==> config.mk <==
export PLATFORM = ihp-sg13g2
export DESIGN_NAME = muldiv_unit
export DESIGN_NICKNAME = d
export VERILOG_FILES = /design/src/rtl/muldiv_unit_pkg.sv /design/src/rtl/muldiv_step.sv /design/src/rtl/muldiv_unit.sv
export SDC_FILE = /design/constraint.sdc
export NUM_CORES = 1
export LEC_CHECK = 0
export ABC_AREA = 1
export BUFFER_PORTS_ARGS = -buffer_cell sg13g2_buf_2
export CAP_MARGIN = 20
export CORE_ASPECT_RATIO = 0.75
export CORE_MARGIN = 18
export CORE_UTILIZATION = 55
export CTS_CLUSTER_SIZE = 8
export DETAILED_ROUTE_END_ITERATION = 7
export PLACE_DENSITY_LB_ADDON = 0.08
export SLEW_MARGIN = 5
export SYNTH_ARGS = -nofsm -noshare
export SYNTH_HDL_FRONTEND = slang
export SYNTH_SLANG_ARGS = --single-unit
export TNS_END_PERCENT = 20
==> constraint.sdc <==
create_clock -name clk -period 5.5 [get_ports clk]
set_clock_uncertainty 0.15 [all_clocks]
set_input_delay 0 -clock clk [delete_from_list [all_inputs] [get_ports clk]]
set_output_delay 0 -clock clk [all_outputs]
set_load 0.02 [all_outputs]
==> src/rtl/muldiv_unit_pkg.sv <==
// Shared definitions for the HI/LO multiply/divide unit: op codes (shared with the
// ALU decoder), FSM state encoding and small operand helpers.
package muldiv_unit_pkg;

  localparam logic [5:0] OP_MFHI  = 6'd16;
  localparam logic [5:0] OP_MTHI  = 6'd17;
  localparam logic [5:0] OP_MFLO  = 6'd18;
  localparam logic [5:0] OP_MTLO  = 6'd19;
  localparam logic [5:0] OP_MULT  = 6'd24;
  localparam logic [5:0] OP_MULTU = 6'd25;
  localparam logic [5:0] OP_DIV   = 6'd26;
  localparam logic [5:0] OP_DIVU  = 6'd27;

  typedef enum logic [1:0] {
    IDLE = 2'd0,
    RUN  = 2'd1,
    FIX  = 2'd2
  } state_t;

  function automatic logic is_muldiv_op(input logic [5:0] op);
    return op inside {OP_MFHI, OP_MTHI, OP_MFLO, OP_MTLO,
                      OP_MULT, OP_MULTU, OP_DIV, OP_DIVU};
  endfunction

  function automatic logic is_iter_op(input logic [5:0] op);
    return op inside {OP_MULT, OP_MULTU, OP_DIV, OP_DIVU};
  endfunction

  // Magnitude of v when treated as signed, otherwise v unchanged.
  function automatic logic [31:0] mag(input logic [31:0] v, input logic sgn);
    return (sgn && v[31]) ? (~v + 32'd1) : v;
  endfunction

endpackage

==> src/rtl/muldiv_step.sv <==
// One iteration of the shared datapath: radix-2 shift-add multiply (mode 0) or
// restoring-division step (mode 1) on the 64-bit {upper, lower} accumulator.
module muldiv_step (
  input  logic        mode,
  input  logic [63:0] acc,
  input  logic [31:0] opnd,
  output logic [63:0] acc_next
);

  logic [32:0] sum;
  logic [32:0] trial;
  logic        ge;
  logic [31:0] diff;

  always_comb begin
    // Multiply: acc = {partial product, remaining multiplier bits}.
    sum   = {1'b0, acc[63:32]} + (acc[0] ? {1'b0, opnd} : 33'd0);
    // Divide: acc = {partial remainder, remaining dividend / quotient bits}.
    trial = {acc[63:32], acc[31]};
    ge    = (trial >= {1'b0, opnd});
    diff  = trial[31:0] - opnd;
    if (mode)
      acc_next = {(ge ? diff : trial[31:0]), acc[30:0], ge};
    else
      acc_next = {sum, acc[31:1]};
  end

endmodule

==> src/rtl/muldiv_unit.sv <==
// Iterative 32-bit multiply/divide unit owning HI/LO: accepts an op from EX,
// runs 32 single-bit iterations, then sign-corrects and writes HI/LO.
module muldiv_unit
  import muldiv_unit_pkg::*;
(
  input  logic        clk,
  input  logic        rst_n,
  input  logic        start,
  input  logic [5:0]  op,
  input  logic [31:0] src_a,
  input  logic [31:0] src_b,
  output logic        stall,
  output logic        busy,
  output logic        done,
  output logic [31:0] hi,
  output logic [31:0] lo,
  output logic [31:0] rd_data
);

  state_t      state_reg, state_next;
  logic [4:0]  cnt_reg;
  logic [63:0] acc_reg, acc_next, prod_fix;
  logic [31:0] opnd_reg, a_raw_reg, hi_reg, lo_reg, quot_fix, rem_fix;
  logic        is_div_reg, neg_q_reg, neg_r_reg, dz_reg, busy_reg, done_reg;
  logic        accept, ld_signed, ld_div;
  logic [31:0] a_mag, b_mag;

  // State register
  always_ff @(posedge clk or negedge rst_n) begin
    if (!rst_n) state_reg <= IDLE;
    else        state_reg <= state_next;
  end

  // Next-state logic
  always_comb begin
    state_next = state_reg;
    case (state_reg)
      IDLE:    if (accept && is_iter_op(op)) state_next = RUN;
      RUN:     if (cnt_reg == 5'd31) state_next = FIX;
      FIX:     state_next = IDLE;
      default: state_next = IDLE;
    endcase
  end

  // Output logic
  always_comb begin
    stall   = busy_reg & start & is_muldiv_op(op);
    rd_data = 32'd0;
    if (op == OP_MFHI)      rd_data = hi_reg;
    else if (op == OP_MFLO) rd_data = lo_reg;
  end

  assign accept    = start & ~stall & (state_reg == IDLE);
  assign ld_signed = (op == OP_MULT) || (op == OP_DIV);
  assign ld_div    = (op == OP_DIV)  || (op == OP_DIVU);
  assign a_mag     = mag(src_a, ld_signed);
  assign b_mag     = mag(src_b, ld_signed);

  muldiv_step u_step (
    .mode     (is_div_reg),
    .acc      (acc_reg),
    .opnd     (opnd_reg),
    .acc_next (acc_next)
  );

  // Sign correction; the most-negative / -1 case wraps back to 0x8000_0000 naturally.
  assign prod_fix = neg_q_reg ? (~acc_reg + 64'd1) : acc_reg;
  assign quot_fix = neg_q_reg ? (~acc_reg[31:0] + 32'd1) : acc_reg[31:0];
  assign rem_fix  = neg_r_reg ? (~acc_reg[63:32] + 32'd1) : acc_reg[63:32];

  always_ff @(posedge clk or negedge rst_n) begin
    if (!rst_n) begin
      cnt_reg    <= 5'd0;
      acc_reg    <= 64'd0;
      opnd_reg   <= 32'd0;
      a_raw_reg  <= 32'd0;
      is_div_reg <= 1'b0;
      neg_q_reg  <= 1'b0;
      neg_r_reg  <= 1'b0;
      dz_reg     <= 1'b0;
      busy_reg   <= 1'b0;
      done_reg   <= 1'b0;
      hi_reg     <= 32'd0;
      lo_reg     <= 32'd0;
    end else begin
      busy_reg <= (state_next != IDLE);
      done_reg <= (state_reg == FIX);
      case (state_reg)
        IDLE: if (accept) begin
          if (op == OP_MTHI) hi_reg <= src_a;
          if (op == OP_MTLO) lo_reg <= src_a;
          if (is_iter_op(op)) begin
            cnt_reg    <= 5'd0;
            is_div_reg <= ld_div;
            acc_reg    <= {32'd0, (ld_div ? a_mag : b_mag)};
            opnd_reg   <= ld_div ? b_mag : a_mag;
            a_raw_reg  <= src_a;
            neg_q_reg  <= ld_signed & (src_a[31] ^ src_b[31]);
            neg_r_reg  <= ld_signed & src_a[31];
            dz_reg     <= (src_b == 32'd0);
          end
        end
        RUN: begin
          acc_reg <= acc_next;
          cnt_reg <= cnt_reg + 5'd1;
        end
        FIX: begin
          if (!is_div_reg) begin
            hi_reg <= prod_fix[63:32];
            lo_reg <= prod_fix[31:0];
          end else if (dz_reg) begin
            hi_reg <= a_raw_reg;
            lo_reg <= 32'hFFFF_FFFF;
          end else begin
            hi_reg <= rem_fix;
            lo_reg <= quot_fix;
          end
        end
        default: ;
      endcase
    end
  end

  assign busy = busy_reg;
  assign done = done_reg;
  assign hi   = hi_reg;
  assign lo   = lo_reg;

endmodule

==> results.md <==
Yosys:
- sg13g2_nand2_1 is the most common cell in the netlist.
- After Yosys synthesis, XOR and XNOR cells account for 5.043% of the synthesized area.
- In the synthesized netlist the dominant register cell turns out to be sg13g2_dfrbpq_1.
- Summing the areas of all compound-gate instances in the mapped netlist gives 22.02% of the synthesized area.
- The post-synthesis sequential area ratio is 32.31%.
- The mean post-synth cell area is 11.52 um2.
- In this run the cell area of the synthesized design comes to 0.03109 mm2.
- The net count of the mapped netlist is 2772.
- Ranked by instance count, the synthesized netlist is headed by 429 x sg13g2_nand2_1, 337 x sg13g2_o21ai_1, 300 x sg13g2_inv_1.
- In this run, synthesis produced a sequential element count of 205.
- Of all cell types, the one taking the most synthesized area is sg13g2_dfrbpq_1.
- The synthesized netlist devotes 29.69% of its cell area to simple gates.
- The multiplexer fraction of the synthesized cell area is 0%.
- In the synthesized netlist, the number of instances is 2699.
- The synthesized design devotes to its leading area cell type 32.31% of total area.
- After synthesis, the cell types taking the most area are sg13g2_dfrbpq_1 32%, sg13g2_nand2_1 10%, sg13g2_o21ai_1 9.8%.
- The number of distinct library cells after synthesis is 32.
- The number of warnings reported in the yosys synthesis log is 1.
- The combinational family with the most area after synthesis is simple AND/OR/NAND/NOR gates.

Worst setup path:
- For this run, the slowest stage of the critical path takes 420 ps.
- STA classifies the critical path startpoint as an input pin.
- The path type of the worst setup path is input pin to flop.
- Along the worst path, the maximum fanout reaches 3.
- The critical path data arrival time is 4780 ps.
- The capturing element type of the critical path is a flop.
- At the worst endpoint, the required time is 5550 ps.
- The slowest library cell on the worst path is sg13g2_dlygate4sd3_1.
- The most numerous cell on the critical path is sg13g2_nor2_1.

Routing:
- Using the TritonRoute via totals, the vias-per-cell ratio works out to 6.797.
- After detailed routing, the average wire length per cell comes to 32.82 um.
- Wires add up to 98830 um.
- The routed layout has 20470 vias.
- The total DRC errors in the routed layout is 0.
- The number of iterations in the first detailed-routing pass is 5.
- The detail route stage leaves a number of antenna-violating nets equal to 0.
- The number of DRC markers after the initial detailed-route iteration is 1842.

Timing:
- The final number of max-transition violations is 0.
- The final worst-path cycle share is 86.09%.
- The number of max-fanout violations in the final report is 0.
- Setup repair after global routing left no endpoint under its margin.
- The sum of negative setup slack is 0 ps.
- In this run the tightest slew margin relative to its limit is 81.22%.
- Final hold analysis gives a worst-case slack of 69.63 ps.
- After layout, the minimum clock period comes to 4735 ps.
- The final hold violation count came to 0.
- The transition at the pin with the smallest max-transition slack is 471.0 ps.
- Setup violations remaining at the end of the flow were counted as 0.
- Based on the critical path, the design can be clocked at up to 0.2112 GHz.

Placed design:
- The placer's final routability congestion estimate is 0.5789.
- The wire-length estimate of the detail-placed layout is 80450 um.
- The count of input and output buffers is 171.
- After detailed placement, the design holds a cell count of 2889.

GRT:
- Across every metal layer, demand over resource in global routing totals 16.81%.
- The maximum number of pins on one net before global-route repair is 9.
- The number of global-route vias before repair was 19690.
- The total congestion overflow is 0.
- The first global-routing pass estimated 145700 um of wire.
- The number of antenna violations at the first check in global routing is 0.

Clock network:
- The CTS clock-pin slew for the worst setup and hold paths is 30 ps.
- The number of clock sinks is 205.
- The buffer cell driving the clock tree root is sg13g2_buf_8.
- The worst-skew pair later-pin latency is 320 ps.
- TritonCTS created 31 clock buffers.
- In this run the deepest clock path goes through 3 buffers.
- TritonCTS built the clock tree.
- The H-tree was split into 2 levels.
- Once the clock tree was built, the resizer swapped 0 gates to a different size.

Final layout:
- The sequential standard cell area is 0.01004 mm2.
- The ratio of cells with drive above 1 in the final layout is 7.938%.
- The repair_antennas step left the layout with diodes totalling 0.
- The share of the core filled with cells in the final layout is 63.56%.
- The register with the most flip-flops in the layout has 64 of them.
- Fill cells in the final layout number 3117.
- The area growth from synthesis to layout is 14.37%.
- In the final design database the tool counted 3083 nets.
- The multi-input combinational cells in the finished layout cover a total of 0.01765 mm2.
- After the flow finishes, the layout carries non-filler instances totaling 3011.

Floorplanning:
- The floorplan step defined a core boundary enclosing 0.05595 mm2.
- The die covers 0.07512 mm2.
- The horizontal extent of the die is 310.5 um.
- The number of well taps is 0.
- The floorplan has 54 rows.
- In this run the vertical extent of the chip is 241.9 um.
- The count of boundary I/O pins is 172.
- For this configuration, the core starts out at a cell density of 55.57%.

Power and ir drop:
- The share of power burned in combinational logic is 45.6%.
- Summed over all cells, the static leakage comes to 1451 nW.
- The net switching power of the design is 3.444 mW.
- The power density over the cells is 235.1 mW/mm2.
- The internal power of the cells totals 4.913 mW.
- The relative contribution of the clock network to total power is 15.5%.
- The switching share of power is 41.20%.
- The worst-case IR drop observed on VDD is 11.91 mV.
- Per report_power, the sequential group accounts for 38.9% of the total.
- The final total power is 8.359 mW.

Status:
- The run finished with clean final reports.

Min path:
- In this run the worst hold path is classified as input pin to flop.

Job:
- The tool flagged a number of max-cap violations equal to 0.
## per-layer routing
metal | up-vias | wire (um) | track usage [%]
Metal5 | - | 728 | 0.1895
Metal4 | 58 | 7892 | 0.5240
Metal3 | 1180 | 48090 | 29.55
Metal2 | 9576 | 42120 | 37.86
Metal1 | 9652 | - | -
## final timing paths
check                           depth (start not counted)  slack (ps)     startpoint       endpoint
worst max-delay path                                   33         770       src_a[2]   opnd_reg[31]
worst min-delay path                                    6          70       src_b[1]     acc_reg[2]
worst max register to register                         40         970     acc_reg[0]         hi[27]
worst min register to register                          2         140  a_raw_reg[25]  a_raw_reg[25]
max in group asynchronous                               8        3510          rst_n         hi[23]
min in group asynchronous                               2         160          rst_n          lo[8]
## worst max-delay path: cells and delay by family
family | cells | cell delay [ps]
AND/OR/NAND/NOR | 21 | 2810
buffers and inverters | 10 | 1720
AO/OA/AOI/OAI | 2 | 260
## layout make-up
cell class / instances / area share [%]
multi-input cells: 1964 / 49.62
inverters: 312 / 4.924
flip-flops and latches: 205 / 28.24
clock buffers: 34 / 3.970
repair buffers: 496 / 13.24
## cells by family (layout without fill, tap and decap cells)
family | after synthesis | after routing
flops | 205 | 205
buf+inv | 530 | 842
compound gates | 726 | 726
simple gates | 1130 | 1130
xor+xnor | 108 | 108
## layout by cell type (no fill, tap or decap), drive strengths merged
master,instances
a22oi,130
inv,312
nand2,435
buf,442
a21oi,252
xnor2,89
nand3b,17
a221oi,1
nand3,207
a21o,6
nor2b,45
nor3,73
or2,1
and3,5
dlygate4sd3,88
nor2,230
and2,9
xor2,19
nor4,5
nand4,3
o21ai,337
dfrbpq,205
nand2b,100
## power by group through the flow
stage                     clock network [mW]  registers, mW  logic (mW)
after detailed placement                   0           3.26        3.63
final                                   1.30           3.25        3.81
after global routing                    1.34           3.30        4.20
after global placement                     0           3.24        3.58
after CTS                               1.28           3.24        3.70
after floorplan                            0           3.02        2.69
## timing repair
action | 4_1_cts | 5_1_grt
hold buffers | 88 | 0
hold endpoints to repair | 146 | 0
setup buffers | 0 | 0
## metrics by stage
stage          area [um2]  worst slack [ps]
3_5_place_dp        32710              1156
6_report            35560             765.1
5_1_grt             35560             393.9
4_1_cts             35560              1015
2_1_floorplan       31090              2098
3_3_place_gp        32710              1348
No activity file was read; power rests on OpenSTA's default activity.
